File: config.mk
export PLATFORM = ihp-sg13g2
export DESIGN_NAME = video_dither_flat
export DESIGN_NICKNAME = d
export VERILOG_FILES = /design/src/rtl/video_pkg.sv /design/src/rtl/video_dither_if.sv /design/src/rtl/dither_chan.sv /design/src/rtl/video_dither.sv /design/src/flat_wrapper.sv
export SDC_FILE = /design/constraint.sdc
export NUM_CORES = 1
export LEC_CHECK = 0
export ABC_AREA = 1
export BUFFER_PORTS_ARGS = -buffer_cell sg13g2_buf_2
export CAP_MARGIN = 20
export CORE_ASPECT_RATIO = 1.75
export CORE_MARGIN = 30
export CORE_UTILIZATION = 30
export CTS_BUF_LIST = sg13g2_buf_4
export DETAILED_ROUTE_END_ITERATION = 10
export MAX_ROUTING_LAYER = Metal4
export PLACE_DENSITY = 0.46
export SYNTH_ARGS = -nofsm -noshare
export SYNTH_HDL_FRONTEND = slang
export SYNTH_HIERARCHICAL = 1
export SYNTH_SLANG_ARGS = --single-unit
File: constraint.sdc
create_clock -name clk -period 2.1 [get_ports clk]
set_input_delay 0.315 -clock clk [delete_from_list [all_inputs] [get_ports clk]]
set_output_delay 0.315 -clock clk [all_outputs]
set_load 0.01 [all_outputs]
File: src/rtl/video_pkg.sv
// -----------------------------------------------------------------------------
// video_pkg
// Shared constants for the video dither path.
//   COLOR_W     : width of the raw colour channel coming from the palette stage
//   IDX_W       : width of the screen-position counters (4x4 Bayer tile)
//   BAYER_FLAT  : 4x4 ordered-dither matrix, element (yi*4+xi) at nibble yi*4+xi
//   bayer_at()  : lookup of one Bayer entry by row/column index
// -----------------------------------------------------------------------------
package video_pkg;

    localparam int COLOR_W = 5;
    localparam int IDX_W   = 2;

    // Rows (yi = 0..3): {0,8,2,10} {12,4,14,6} {3,11,1,9} {15,7,13,5}.
    // Nibble 0 (LSB) is row 0 / column 0; nibble 15 (MSB) is row 3 / column 3.
    localparam logic [63:0] BAYER_FLAT = 64'h5D7F_91B3_6E4C_A280;

    // Returns B[yi][xi] as a 4-bit threshold level.
    function automatic logic [3:0] bayer_at(input logic [IDX_W-1:0] yi,
                                            input logic [IDX_W-1:0] xi);
        logic [3:0] idx;
        idx = {yi, xi};
        return BAYER_FLAT[{idx, 2'b00} +: 4];
    endfunction

endpackage

File: src/rtl/video_dither_if.sv
// -----------------------------------------------------------------------------
// video_dither_if
// Pixel bus between the palette stage, the dither block and the DAC driver.
//   c3                        : pixel strobe
//   red_in/grn_in/blu_in      : raw COLOR_W-bit colour
//   blank_in/hsync_in/vsync_in: active-high controls aligned with the colour
//   red_out/grn_out/blu_out   : OUT_W-bit dithered colour
//   blank_out/hsync_out/vsync_out : delay-matched controls
// Modports:
//   master : pixel source (drives inputs, observes outputs)
//   slave  : dither block (consumes inputs, drives outputs)
// -----------------------------------------------------------------------------
interface video_dither_if #(
    parameter int OUT_W = 3
);
    import video_pkg::*;

    logic               c3;
    logic [COLOR_W-1:0] red_in;
    logic [COLOR_W-1:0] grn_in;
    logic [COLOR_W-1:0] blu_in;
    logic               blank_in;
    logic               hsync_in;
    logic               vsync_in;

    logic [OUT_W-1:0]   red_out;
    logic [OUT_W-1:0]   grn_out;
    logic [OUT_W-1:0]   blu_out;
    logic               blank_out;
    logic               hsync_out;
    logic               vsync_out;

    modport master (
        output c3, red_in, grn_in, blu_in, blank_in, hsync_in, vsync_in,
        input  red_out, grn_out, blu_out, blank_out, hsync_out, vsync_out
    );

    modport slave (
        input  c3, red_in, grn_in, blu_in, blank_in, hsync_in, vsync_in,
        output red_out, grn_out, blu_out, blank_out, hsync_out, vsync_out
    );

endinterface

File: src/rtl/dither_chan.sv
// -----------------------------------------------------------------------------
// dither_chan
// One colour channel of the ordered ditherer (purely combinational; the
// caller registers the result).
//   i_color     : raw COLOR_W-bit channel value
//   i_thr       : threshold for this pixel position, COLOR_W-OUT_W bits
//   i_dither_en : 1 = ordered dither, 0 = plain truncation
//   o_out       : OUT_W-bit result
// The upper OUT_W bits are kept; the dropped low bits are compared with the
// threshold and, when larger, round the kept value up by one. The round-up is
// suppressed at full scale so white never wraps to black.
// -----------------------------------------------------------------------------
module dither_chan
    import video_pkg::*;
#(
    parameter int OUT_W = 3
) (
    input  logic [COLOR_W-1:0]       i_color,
    input  logic [COLOR_W-OUT_W-1:0] i_thr,
    input  logic                     i_dither_en,
    output logic [OUT_W-1:0]         o_out
);

    logic [OUT_W-1:0]         w_hi;
    logic [COLOR_W-OUT_W-1:0] w_lo;
    logic                     w_bump;

    // Split the channel, decide on the round-up and apply it without overflow.
    always_comb begin
        w_hi   = i_color[COLOR_W-1 -: OUT_W];
        w_lo   = i_color[COLOR_W-OUT_W-1:0];
        w_bump = i_dither_en && (w_lo > i_thr) && (w_hi != {OUT_W{1'b1}});
        if (w_bump) begin
            o_out = w_hi + OUT_W'(1'b1);
        end else begin
            o_out = w_hi;
        end
    end

endmodule

File: src/rtl/video_dither.sv
// -----------------------------------------------------------------------------
// video_dither
// Reduces 5-bit RGB to OUT_W bits per channel with a 4x4 ordered (Bayer)
// dither, optionally rotated every frame. Two-strobe pipeline for colour and
// controls alike; all state advances only on the pixel strobe c3.
// Parameters:
//   OUT_W      : output bits per channel, legal 1..4
//   DITHER_DEF : dither_en value integrators assume; does not affect logic
// Ports:
//   clk         : video clock, all flops on posedge
//   rst_n       : asynchronous active-low reset
//   dither_en   : 1 = ordered dither, 0 = truncation
//   temporal_en : 1 = rotate the pattern by the frame counter
//   vif         : pixel bus (slave side), see video_dither_if
// -----------------------------------------------------------------------------
module video_dither
    import video_pkg::*;
#(
    parameter int OUT_W      = 3,
    parameter bit DITHER_DEF = 1'b1
) (
    input  logic          clk,
    input  logic          rst_n,
    input  logic          dither_en,
    input  logic          temporal_en,
    video_dither_if.slave vif
);

    localparam int THR_W = COLOR_W - OUT_W;

    // Position / frame tracking
    logic             r_hs_prev;
    logic             r_vs_prev;
    logic [IDX_W-1:0] r_x;
    logic [IDX_W-1:0] r_y;
    logic [IDX_W-1:0] r_frame;

    logic             w_hs_rise;
    logic             w_vs_rise;
    logic [IDX_W-1:0] w_x_nxt;
    logic [IDX_W-1:0] w_y_nxt;
    logic [IDX_W-1:0] w_frame_nxt;
    logic [IDX_W-1:0] w_xi;
    logic [IDX_W-1:0] w_yi;
    logic [3:0]       w_bayer;
    logic [THR_W-1:0] w_thr;

    // Stage 1: sampled pixel plus its threshold
    logic [COLOR_W-1:0] r_s1_red;
    logic [COLOR_W-1:0] r_s1_grn;
    logic [COLOR_W-1:0] r_s1_blu;
    logic               r_s1_blank;
    logic               r_s1_hs;
    logic               r_s1_vs;
    logic               r_s1_dith;
    logic [THR_W-1:0]   r_s1_thr;

    // Dithered colour computed from stage 1
    logic [OUT_W-1:0] w_red_d;
    logic [OUT_W-1:0] w_grn_d;
    logic [OUT_W-1:0] w_blu_d;

    // Stage 2: output registers
    logic [OUT_W-1:0] r_s2_red;
    logic [OUT_W-1:0] r_s2_grn;
    logic [OUT_W-1:0] r_s2_blu;
    logic             r_s2_blank;
    logic             r_s2_hs;
    logic             r_s2_vs;

    // DITHER_DEF is informational only; this keeps it referenced.
    logic w_unused;
    assign w_unused = &{1'b0, DITHER_DEF};

    // Sync edge detection, next counter values and threshold lookup.
    always_comb begin
        w_hs_rise = vif.hsync_in & ~r_hs_prev;
        w_vs_rise = vif.vsync_in & ~r_vs_prev;

        // x restarts on a new line, otherwise walks active pixels only.
        if (w_hs_rise) begin
            w_x_nxt = {IDX_W{1'b0}};
        end else if (!vif.blank_in) begin
            w_x_nxt = r_x + IDX_W'(1'b1);
        end else begin
            w_x_nxt = r_x;
        end

        // vsync wins over hsync so a coincident rise leaves y at 0.
        if (w_vs_rise) begin
            w_y_nxt = {IDX_W{1'b0}};
        end else if (w_hs_rise) begin
            w_y_nxt = r_y + IDX_W'(1'b1);
        end else begin
            w_y_nxt = r_y;
        end

        if (w_vs_rise) begin
            w_frame_nxt = r_frame + IDX_W'(1'b1);
        end else begin
            w_frame_nxt = r_frame;
        end

        // Temporal mode slides the tile diagonally by one step per frame.
        if (temporal_en) begin
            w_xi = r_x + r_frame;
            w_yi = r_y + r_frame;
        end else begin
            w_xi = r_x;
            w_yi = r_y;
        end

        // Keeping the top THR_W bits equals B >> (4 - THR_W).
        w_bayer = bayer_at(w_yi, w_xi);
        w_thr   = w_bayer[3 -: THR_W];
    end

    // Counter and sync-history registers, advanced on each pixel strobe.
    always_ff @(posedge clk or negedge rst_n) begin
        if (!rst_n) begin
            r_hs_prev <= 1'b0;
            r_vs_prev <= 1'b0;
            r_x       <= {IDX_W{1'b0}};
            r_y       <= {IDX_W{1'b0}};
            r_frame   <= {IDX_W{1'b0}};
        end else if (vif.c3) begin
            r_hs_prev <= vif.hsync_in;
            r_vs_prev <= vif.vsync_in;
            r_x       <= w_x_nxt;
            r_y       <= w_y_nxt;
            r_frame   <= w_frame_nxt;
        end
    end

    // Stage 1: capture the pixel, its controls and its threshold.
    always_ff @(posedge clk or negedge rst_n) begin
        if (!rst_n) begin
            r_s1_red   <= {COLOR_W{1'b0}};
            r_s1_grn   <= {COLOR_W{1'b0}};
            r_s1_blu   <= {COLOR_W{1'b0}};
            r_s1_blank <= 1'b0;
            r_s1_hs    <= 1'b0;
            r_s1_vs    <= 1'b0;
            r_s1_dith  <= 1'b0;
            r_s1_thr   <= {THR_W{1'b0}};
        end else if (vif.c3) begin
            r_s1_red   <= vif.red_in;
            r_s1_grn   <= vif.grn_in;
            r_s1_blu   <= vif.blu_in;
            r_s1_blank <= vif.blank_in;
            r_s1_hs    <= vif.hsync_in;
            r_s1_vs    <= vif.vsync_in;
            // Mode travels with the pixel so a mid-stream change stays aligned.
            r_s1_dith  <= dither_en;
            r_s1_thr   <= w_thr;
        end
    end

    dither_chan #(.OUT_W(OUT_W)) u_chan_red (
        .i_color     (r_s1_red),
        .i_thr       (r_s1_thr),
        .i_dither_en (r_s1_dith),
        .o_out       (w_red_d)
    );

    dither_chan #(.OUT_W(OUT_W)) u_chan_grn (
        .i_color     (r_s1_grn),
        .i_thr       (r_s1_thr),
        .i_dither_en (r_s1_dith),
        .o_out       (w_grn_d)
    );

    dither_chan #(.OUT_W(OUT_W)) u_chan_blu (
        .i_color     (r_s1_blu),
        .i_thr       (r_s1_thr),
        .i_dither_en (r_s1_dith),
        .o_out       (w_blu_d)
    );

    // Stage 2: register the result; colour is forced black during blanking.
    always_ff @(posedge clk or negedge rst_n) begin
        if (!rst_n) begin
            r_s2_red   <= {OUT_W{1'b0}};
            r_s2_grn   <= {OUT_W{1'b0}};
            r_s2_blu   <= {OUT_W{1'b0}};
            r_s2_blank <= 1'b0;
            r_s2_hs    <= 1'b0;
            r_s2_vs    <= 1'b0;
        end else if (vif.c3) begin
            if (r_s1_blank) begin
                r_s2_red <= {OUT_W{1'b0}};
                r_s2_grn <= {OUT_W{1'b0}};
                r_s2_blu <= {OUT_W{1'b0}};
            end else begin
                r_s2_red <= w_red_d;
                r_s2_grn <= w_grn_d;
                r_s2_blu <= w_blu_d;
            end
            r_s2_blank <= r_s1_blank;
            r_s2_hs    <= r_s1_hs;
            r_s2_vs    <= r_s1_vs;
        end
    end

    assign vif.red_out   = r_s2_red;
    assign vif.grn_out   = r_s2_grn;
    assign vif.blu_out   = r_s2_blu;
    assign vif.blank_out = r_s2_blank;
    assign vif.hsync_out = r_s2_hs;
    assign vif.vsync_out = r_s2_vs;

endmodule

File: src/flat_wrapper.sv
// flat-port wrapper written by rule: the top's interface ports become plain ports
module video_dither_flat import video_pkg::*;
#(
    parameter int OUT_W      = 3,
    parameter bit DITHER_DEF = 1'b1
)
  (clk, rst_n, dither_en, temporal_en, vif_c3, vif_red_in, vif_grn_in, vif_blu_in, vif_blank_in, vif_hsync_in, vif_vsync_in, vif_red_out, vif_grn_out, vif_blu_out, vif_blank_out, vif_hsync_out, vif_vsync_out);
  video_dither_if #(.OUT_W(OUT_W)) vif_i ();
  input  logic clk;
  input  logic rst_n;
  input  logic dither_en;
  input  logic temporal_en;
  input wire logic [$bits(vif_i.c3)-1:0] vif_c3;
  input wire logic [$bits(vif_i.red_in)-1:0] vif_red_in;
  input wire logic [$bits(vif_i.grn_in)-1:0] vif_grn_in;
  input wire logic [$bits(vif_i.blu_in)-1:0] vif_blu_in;
  input wire logic [$bits(vif_i.blank_in)-1:0] vif_blank_in;
  input wire logic [$bits(vif_i.hsync_in)-1:0] vif_hsync_in;
  input wire logic [$bits(vif_i.vsync_in)-1:0] vif_vsync_in;
  output wire logic [$bits(vif_i.red_out)-1:0] vif_red_out;
  output wire logic [$bits(vif_i.grn_out)-1:0] vif_grn_out;
  output wire logic [$bits(vif_i.blu_out)-1:0] vif_blu_out;
  output wire logic [$bits(vif_i.blank_out)-1:0] vif_blank_out;
  output wire logic [$bits(vif_i.hsync_out)-1:0] vif_hsync_out;
  output wire logic [$bits(vif_i.vsync_out)-1:0] vif_vsync_out;
  assign vif_i.c3 = vif_c3;
  assign vif_i.red_in = vif_red_in;
  assign vif_i.grn_in = vif_grn_in;
  assign vif_i.blu_in = vif_blu_in;
  assign vif_i.blank_in = vif_blank_in;
  assign vif_i.hsync_in = vif_hsync_in;
  assign vif_i.vsync_in = vif_vsync_in;
  assign vif_red_out = vif_i.red_out;
  assign vif_grn_out = vif_i.grn_out;
  assign vif_blu_out = vif_i.blu_out;
  assign vif_blank_out = vif_i.blank_out;
  assign vif_hsync_out = vif_i.hsync_out;
  assign vif_vsync_out = vif_i.vsync_out;
  video_dither #(.OUT_W(OUT_W), .DITHER_DEF(DITHER_DEF)) u_core (.clk(clk), .rst_n(rst_n), .dither_en(dither_en), .temporal_en(temporal_en), .vif(vif_i));
endmodule
==> out/qor.txt, run 1 <==
initial antenna violation count - 0
H-tree levels - 3
Reg clk slew, reported paths - 0.04 ns
TNS Setup - 0 ns
synth warn - 7
DIE WIDTH - 138 um
post-synthesis net count - 197
maximum clock path buffer count - 2
Metal3 WL post-DR - 2.53 mm
area added between synthesis and finish - 12.9%
R2R depth - 7
run status - finished clean
GP Congestion - 0.634
R2R Setup Slk - 1.17 ns
Synth Register Bits - 36
RSZ-0062 raised after global routing - no
grt total ovfl - 0
Leak - 0.424 uW
postcts setup bufs - 0
Starting DRT DRC Count - 17
top-count cell post-synth - dfrbpq_1
cell taking the most area after synthesis - dfrbpq_1
count of cell types in the netlist - 22
CP Capture Type - register
final hold violations - 0
uppermost layer routed - Metal4
aggregate routed wire length - 5.92 mm
dpl hpwl - 4.81 mm
post-synthesis sequential area ratio - 0.555
I/O Buffers - 34
# hold bufs at CTS - 0
Core Area - 10,200 um^2
Hold Path Sink - u_core/r_s1_hs$_DFFE_PN0P_
Via density - 5.21
DR WL/cell - 25.9 um
global-route wire length before repair - 9.05 mm
data arrival time of the worst path - 1.01 ns
Clock Sinks - 36
Tap Cells - 0
starting density of the core - 0.311
Metal4 wire length - 8 um
CTS tree - done
TritonCTS Buffers - 9
Post-synth top cells - dfrbpq_1 (36), inv_1 (26), nand2_1 (23)
via count - 1,192
drt pass-1 iters - 3
GRT Total Usage - 0.0446
proportion of layout cells with a drive suffix above 1 - 0.275
Max Cap Violations - 0
vias in the first global route - 1,341
Max Clk Rate - 1080 MHz
Synth Instances - 174
FF-to-FF Start - u_core/r_s1_thr[1]$_DFFE_PN0P_
Worst Hold Class - in2reg
Least-Margin Pin Slew - 0.236 ns
Worst EP required - 2.19 ns
Routed Antenna Nets - 0
FP Rows - 35
Main synth FF type - dfrbpq_1
worst skew pair latency - 0.23 ns
Area after DPL - 3440 um^2
Inst Count DP - 216
WHS - 0.267 ns
fill count - 700
Hold Path Depth - 3
Pins Over Slew Limit - 0
Worst Skew - 0.00656 ns
pwr/cell area - 452 nW/um^2
Area contributors post-synth - dfrbpq_1 (55%), mux2_1 (9.1%), nand2_1 (5.3%)
CP Max Fanout - 7
Mapped Area - 3180 um^2
Final Critical Period - 0.927 ns
cell area after layout - 3590 um^2
Die Y-Extent - 196 um
I/O pins - 35
antenna cells - 0
Root Buffer - buf_4
min-delay src - vif_hsync_in
pin count of the biggest net entering global routing - 9
Setup CP Type - reg2reg
Mean Syn Cell Area - 18.3 um^2
Final setup viols - 0
Metal2 Wirelength - 3.39 mm
total die area - 27,000 um^2
Final nets - 250
Synth top area share - 0.555
final non-filler cell total - 229
Rel. slew slack - 0.906
CTS-repair resized insts - 0
launch point of the worst path - u_core/r_s1_thr[1]$_DFFE_PN0P_
worst reg2reg path endpoint - u_core/vif.blu_out[1]$_DFFE_PN0P_
DRC violations left - 0
max-fanout violation count - 0
maximum vdd ir drop - 2.50 mV
share of the clock period used by the worst path after layout - 0.441
CP startpoint kind - register
-- metrics by stage --
stage          setup WS (ns)  power (uW)   util
2_1_floorplan           1.30        1230      -
6_report                1.17        1620  0.351
5_1_grt                 1.04        1700  0.351
4_1_cts                 1.16        1640  0.351
3_3_place_gp           0.974        1310  0.336
3_5_place_dp           0.934        1310  0.336
-- placed cells by master (no fill, tap or decap) --
cell / count
a21oi_2: 4
buf_4: 9
nor2_1: 5
nor2_2: 2
nand2_1: 23
xor2_1: 1
nand3_1: 5
buf_2: 34
buf_1: 12
nor2b_1: 3
inv_1: 30
xnor2_1: 1
nand2b_1: 6
mux2_1: 16
nor3_1: 2
nand2_2: 9
o21ai_1: 15
a21oi_1: 7
nand4_1: 3
dfrbpq_1: 36
nor3_2: 1
and3_1: 1
inv_2: 4
-- final cells by class --
cell class	instances	area, um^2	area share
Inverter	30	171	0.0475
Clock inverter	4	21.8	0.00607
Timing Repair Buffer	46	396	0.110
Sequential cell	36	1760	0.491
Multi-Input combinational cell	104	1110	0.308
Clock buffer	9	131	0.0364
-- flip-flops by register name, indices dropped and copies added (netlist names) --
signal,flops
u_core/vif.blank_out,1
u_core/r_s1_thr,2
u_core/vif.vsync_out,1
u_core/r_s1_blu,5
u_core/r_s1_dith,1
u_core/vif.red_out,3
u_core/r_frame,1
u_core/r_x,1
u_core/r_y,1
u_core/vif.grn_out,3
u_core/vif.blu_out,3
u_core/r_s1_vs,1
u_core/r_s1_blank,1
u_core/r_s1_grn,5
u_core/r_s1_hs,1
u_core/r_s1_red,5
u_core/vif.hsync_out,1
-- power breakdown --
| group | switching, uW | total, uW | internal [uW] |
|---|---|---|---|
| Sequential | 51.5 | 1080 | 1030 |
| Combinational | 108 | 210 | 103 |
| Clock | 167 | 330 | 163 |
| Total | 326 | 1620 | 1300 |
-- routing by layer --
metal   GRT usage  vias to the layer above
Metal4          0                        0
Metal1          -                      695
Metal5          -                        -
Metal2     0.0830                      495
Metal3     0.0493                        2
-- worst max-delay path, stage by stage, from the launching register on --
cell and delay [ns]:
dfrbpq_1 0.26, nand2b_1 0.13, nand2_2 0.05, nand3_1 0.09
nand2b_1 0.10, nand2_1 0.04, inv_1 0.03, o21ai_1 0.09
-- worst max path at each step --
stage | end | slack, ns | cells past startpoint
2_1_floorplan | u_core/vif.blu_out[1]$_DFFE_PN0P_ | 1.30 | 7
3_3_place_gp | u_core/r_s1_blu[3]$_DFFE_PN0P_ | 0.97 | 4
3_5_place_dp | u_core/r_s1_blu[2]$_DFFE_PN0P_ | 0.93 | 4
4_1_cts | u_core/vif.blu_out[1]$_DFFE_PN0P_ | 1.16 | 7
5_1_grt | u_core/vif.blu_out[1]$_DFFE_PN0P_ | 1.04 | 7
6_report | u_core/vif.blu_out[1]$_DFFE_PN0P_ | 1.17 | 7
-- logic make-up after synthesis --
group,Yosys count,synth area share
DFF,36,0.555
buffers and inverters,34,0.0970
xor gates and xnor gates,2,0.00913
muxes,16,0.0913
and+or+nand+nor,60,0.167
AOI/OAI and AO/OA,26,0.0811
No activity file was read; power rests on OpenSTA's default activity.
==> inputs of run 2 (changes only) <==
- ABC_AREA: 1 -> 0
- clock period: 2.1 -> 0.9 ns (I/O delays scaled with it)
==> out/qor.txt, run 2 <==
largest registers - u_core/r_s1_blu x5, u_core/r_s1_grn x5, u_core/r_s1_red x5
initial antenna violation count - 0
FP Rows - 35
share of the clock period used by the worst path after layout - 1.13
Post-synth top cells - dfrbpq_1 (36), mux2_1 (31), nor2b_1 (10)
Routed Antenna Nets - 0
pin count of the biggest net entering global routing - 9
Hold Path Sink - u_core/r_s1_red[0]$_DFFE_PN0P_
count of cell types in the netlist - 21
pwr/cell area - 1060 nW/um^2
data arrival time of the worst path - 1.13 ns
TritonCTS Buffers - 9
Synth top area share - 0.569
DIE WIDTH - 137 um
Synth Instances - 137
Starting DRT DRC Count - 23
maximum vdd ir drop - 6.55 mV
DRC violations left - 0
Worst EP required - 1.01 ns
Tap Cells - 0
Metal3 WL post-DR - 2.50 mm
Least-Margin Pin Slew - 0.230 ns
Final nets - 232
area added between synthesis and finish - 21.2%
post-route worst setup slack - -0.117 ns
CTS tree - done
Area after DPL - 3550 um^2
XOR/XNOR Fraction of Synth Area - 0.0140
aggregate routed wire length - 5.82 mm
R2R Setup Slk - -0.12 ns
most frequent cells in the layout - buf_2 (37), dfrbpq_1 (34), mux2_1 (31), buf_1 (23), inv_1 (12)
total die area - 26,600 um^2
Metal4 wire length - 1 um
Rel. slew slack - 0.908
Pins Over Slew Limit - 0
Metal2 Wirelength - 3.31 mm
top-count cell post-synth - dfrbpq_1
CP Capture Type - register
Mapped Area - 3100 um^2
H-tree levels - 3
Clock Sinks - 36
Final setup viols - 9
maximum clock path buffer count - 2
Area contributors post-synth - dfrbpq_1 (57%), mux2_1 (18%), nor2b_1 (2.9%)
max-fanout violation count - 0
worst skew pair latency - 0.23 ns
via count - 1,165
proportion of layout cells with a drive suffix above 1 - 0.303
uppermost layer routed - Metal4
FF-to-FF Start - u_core/r_s1_grn[0]$_DFFE_PN0P_
Compound-Gate Fraction of Synth Area - 0.0854
cell taking the most area after synthesis - dfrbpq_1
dpl hpwl - 4.63 mm
CP startpoint kind - register
# hold bufs at CTS - 0
vias in the first global route - 1,284
post-synthesis sequential area ratio - 0.569
GP Congestion - 0.618
DR WL/cell - 27.6 um
TNS Setup - -0.768 ns
I/O Buffers - 34
failing checks - setup timing
I/O pins - 35
Core Area - 10,100 um^2
Root Buffer - buf_4
global-route wire length before repair - 9.03 mm
Main synth FF type - dfrbpq_1
Final Critical Period - 1.02 ns
Via density - 5.52
worst reg2reg path endpoint - u_core/vif.grn_out[1]$_DFFE_PN0P_
min-delay src - vif_red_in[0]
Setup CP Type - reg2reg
grt total ovfl - 0
Worst Skew - 0.00507 ns
commonest non-fill, non-tap cell in the layout - buf_2
Leak - 0.415 uW
post-synthesis net count - 160
antenna cells - 0
Synth Register Bits - 36
Reg clk slew, reported paths - 0.04 ns
R2R depth - 6
RSZ-0062 raised after global routing - yes
combinational family with the most area after synthesis - multiplexers
run status - complete, but fails checks
drt pass-1 iters - 4
Inst Count DP - 191
CP Max Fanout - 3
Hold Path Depth - 2
Max Clk Rate - 983 MHz
cell area after layout - 3760 um^2
Worst Hold Class - in2reg
starting density of the core - 0.307
share of synthesized cell area in and, or, nand and nor gates - 0.0954
synth warn - 7
Max Cap Violations - 0
final hold violations - 0
final non-filler cell total - 211
Die Y-Extent - 194 um
multiplexer share of the synthesized area - 0.181
GRT Total Usage - 0.0447
Mean Syn Cell Area - 22.6 um^2
## run 2: changes by cell type after synthesis, sizes merged, moves of 3 or more
cell,change
a21oi,-3
mux2,+15
nor2b,+12
nor3,-3
inv,-21
a21o,+5
nor2,-4
a22oi,+7
nand2,-31
o21ai,-11
nand4,-3
## run 2: logic make-up (layout without fill, tap and decap cells)
family	Yosys count	in the layout
flip-flops	36	36
multiplexers	31	31
AND/OR/NAND/NOR	30	30
AO/OA/AOI/OAI	24	24
buffers and inverters	13	87
XOR/XNOR	3	3
## run 2: per-stage QoR
step | utilization | power, uW | hold WS (ns) | worst slack (ns)
2_1_floorplan | - | 2980 | 0.232 | -0.0347
3_3_place_gp | 0.351 | 3230 | 0.268 | -0.124
3_5_place_dp | 0.351 | 3250 | 0.272 | -0.139
4_1_cts | 0.371 | 4040 | 0.0768 | -0.120
5_1_grt | 0.372 | 4170 | 0.0651 | -0.180
6_report | 0.372 | 4000 | 0.0915 | -0.117
## run 2: worst max-delay path by stage
| stage | startpoint | to | slack (ns) | cells past startpoint |
|---|---|---|---|---|
| floorplan | u_core/r_s1_grn[0]$_DFFE_PN0P_ | u_core/vif.grn_out[1]$_DFFE_PN0P_ | -0.03 | 6 |
| detailed placement | u_core/r_s1_thr[0]$_DFFE_PN0P_ | u_core/vif.blu_out[0]$_DFFE_PN0P_ | -0.14 | 7 |
| global route | u_core/r_s1_thr[0]$_DFFE_PN0P_ | u_core/vif.blu_out[1]$_DFFE_PN0P_ | -0.18 | 7 |
| global placement | u_core/r_s1_thr[0]$_DFFE_PN0P_ | u_core/vif.blu_out[0]$_DFFE_PN0P_ | -0.12 | 7 |
| CTS | u_core/r_s1_thr[0]$_DFFE_PN0P_ | u_core/vif.blu_out[1]$_DFFE_PN0P_ | -0.12 | 7 |
| finish | u_core/r_s1_grn[0]$_DFFE_PN0P_ | u_core/vif.grn_out[1]$_DFFE_PN0P_ | -0.12 | 6 |
## run 2: layout make-up
| class | count | area (um^2) |
|---|---|---|
| multi-input cells | 88 | 1170 |
| clock inverters | 4 | 21.8 |
| inverters | 9 | 54.4 |
| flip-flops and latches | 36 | 1770 |
| repair buffers | 65 | 611 |
| clock buffers | 9 | 131 |
| fillers | 650 | 6340 |
## run 2: critical path: stages, from the launching register on
cell	delay, ns
dfrbpq_1	0.19
nor2b_2	0.11
nand3_1	0.15
a21oi_2	0.10
mux2_1	0.16
nor2b_1	0.07
mux2_1	0.11
## run 2: report_power, final
group	total [uW]	switching [uW]	internal (uW)
sequential	2600	138	2460
clock	750	370	379
combinational	645	250	395
## run 2: layer usage
metal   track usage  vias up
Metal5            -        -
Metal4            0        0
Metal3       0.0495        2
Metal2       0.0832      507
Metal1            -      656
## run 2: what timing repair did
action                                  in CTS  in global routing
resized for setup                            3                  1
endpoints found under the setup margin       9                  9
cloned                                       0                  0
pin swaps                                   14                  7
setup buffers                                6                  1
==> inputs of run 3 (changes only) <==
- SETUP_SLACK_MARGIN: unset -> 0.5
- clock period: 0.9 -> 1.15 ns (I/O delays scaled with it)
==> out/qor.txt, run 3 (same netlist as run 2, synthesis figures left out) <==
run status - finished clean
min-delay src - vif_blu_in[4]
aggregate routed wire length - 6.22 mm
Rel. slew slack - 0.907
final non-filler cell total - 221
worst reg2reg path endpoint - u_core/vif.red_out[1]$_DFFE_PN0P_
DIE WIDTH - 137 um
Final nets - 239
Worst Skew - 0.00581 ns
most frequent cells in the layout - buf_1 (34), buf_2 (32), mux2_1 (31), dfrbpq_1 (30), inv_1 (15)
Reg clk slew, reported paths - 0.04 ns
Hold Path Sink - u_core/r_s1_blu[4]$_DFFE_PN0P_
antenna cells - 0
Tap Cells - 0
DRC violations left - 0
via count - 1,214
commonest non-fill, non-tap cell in the layout - buf_1
Worst Hold Class - in2reg
Routed Antenna Nets - 0
Inst Count DP - 178
Core Area - 10,100 um^2
TritonCTS Buffers - 9
Hold Path Depth - 2
FP Rows - 35
GRT Total Usage - 0.0466
vias in the first global route - 1,333
CP Max Fanout - 3
Setup CP Type - reg2reg
data arrival time of the worst path - 1.16 ns
CTS tree - done
R2R depth - 6
Starting DRT DRC Count - 43
initial antenna violation count - 0
largest registers - u_core/r_s1_blu x5, u_core/r_s1_grn x5, u_core/r_s1_red x5
GP Congestion - 0.607
RSZ-0062 raised after global routing - yes
TNS Setup - 0 ns
global-route wire length before repair - 9.40 mm
Clock Sinks - 36
DR WL/cell - 28.1 um
Pins Over Slew Limit - 0
FF-to-FF Start - u_core/r_s1_red[0]$_DFFE_PN0P_
H-tree levels - 3
total die area - 26,600 um^2
max-fanout violation count - 0
maximum vdd ir drop - 5.32 mV
proportion of layout cells with a drive suffix above 1 - 0.290
starting density of the core - 0.307
I/O pins - 35
Max Cap Violations - 0
Max Clk Rate - 958 MHz
R2R Setup Slk - 0.11 ns
pin count of the biggest net entering global routing - 9
I/O Buffers - 34
grt total ovfl - 0
maximum clock path buffer count - 2
Via density - 5.49
Leak - 0.409 uW
CP startpoint kind - register
share of the clock period used by the worst path after layout - 0.907
Final Critical Period - 1.04 ns
Final setup viols - 0
Least-Margin Pin Slew - 0.233 ns
pwr/cell area - 830 nW/um^2
fill count - 660
Root Buffer - buf_4
drt pass-1 iters - 4
Die Y-Extent - 194 um
dpl hpwl - 4.69 mm
launch point of the worst path - u_core/r_s1_red[0]$_DFFE_PN0P_
area added between synthesis and finish - 23.8%
WHS - 0.127 ns
worst skew pair latency - 0.23 ns
CP Capture Type - register
Worst EP required - 1.27 ns
final hold violations - 0
## run 3: cell types whose count changed in the layout (fill, tap and decap cells not counted)
cell / delta
buf_1: +11
buf_2: -5
dfrbpq_1: -4
dfrbpq_2: +4
inv_1: +3
buf_4: +1
nor2b_1: +1
nor2b_2: -1
nor4_1: -1
nor4_2: +1
## run 3: per-layer routing
| metal | wire length [um] | global-route usage | part of all wire |
|---|---|---|---|
| Metal5 | 0 | - | 0 |
| Metal4 | 109 | 0.00152 | 0.018 |
| Metal3 | 2460 | 0.0473 | 0.40 |
| Metal2 | 3640 | 0.0908 | 0.59 |
## run 3: final cells by class
class | instances | area (um^2) | share of cell area
Clock buffer | 9 | 131 | 0.0340
Clock inverter | 7 | 38.1 | 0.00992
Inverter | 9 | 54.4 | 0.0142
Multi-Input combinational cell | 88 | 1180 | 0.308
Sequential cell | 36 | 1770 | 0.462
Timing Repair Buffer | 72 | 660 | 0.172
## run 3: critical path, cell delays in order (launching register included)
cell and delay, ns:
dfrbpq_1 0.19, nor2b_2 0.11, nand3_1 0.15, a21oi_2 0.12
mux2_1 0.17, nor2b_1 0.07, mux2_1 0.11
## run 3: what timing repair did
action                     in CTS  in global routing
resized for setup               2                  6
setup buffers                  18                  9
hold buffers                    0                  0
pin swaps                      10                  5
setup endpoints to repair      22                 23
## run 3: where the power goes
part	total, uW	switching, uW	internal (uW)
clock	619	314	305
sequential	2040	110	1930
combinational	527	205	322
total	3190	629	2560
## run 3: how the worst max path moves through the flow
stage          depth (start not counted)                                end  slack (ns)
2_1_floorplan                          6  u_core/vif.grn_out[1]$_DFFE_PN0P_        0.22
3_3_place_gp                           6  u_core/vif.grn_out[1]$_DFFE_PN0P_        0.15
3_5_place_dp                           6  u_core/vif.grn_out[1]$_DFFE_PN0P_        0.14
4_1_cts                                6  u_core/vif.grn_out[1]$_DFFE_PN0P_        0.14
5_1_grt                                6  u_core/vif.red_out[1]$_DFFE_PN0P_        0.05
6_report                               6  u_core/vif.red_out[1]$_DFFE_PN0P_        0.11
## run 3: per-stage QoR
step	setup WS, ns	utilization	power [uW]	cell area, um^2
global placement	0.150	0.339	2500	3420
detailed placement	0.136	0.339	2510	3420
floorplan	0.217	-	2340	3100
global route	0.0458	0.380	3340	3840
finish	0.107	0.380	3190	3840
CTS	0.136	0.369	3180	3730
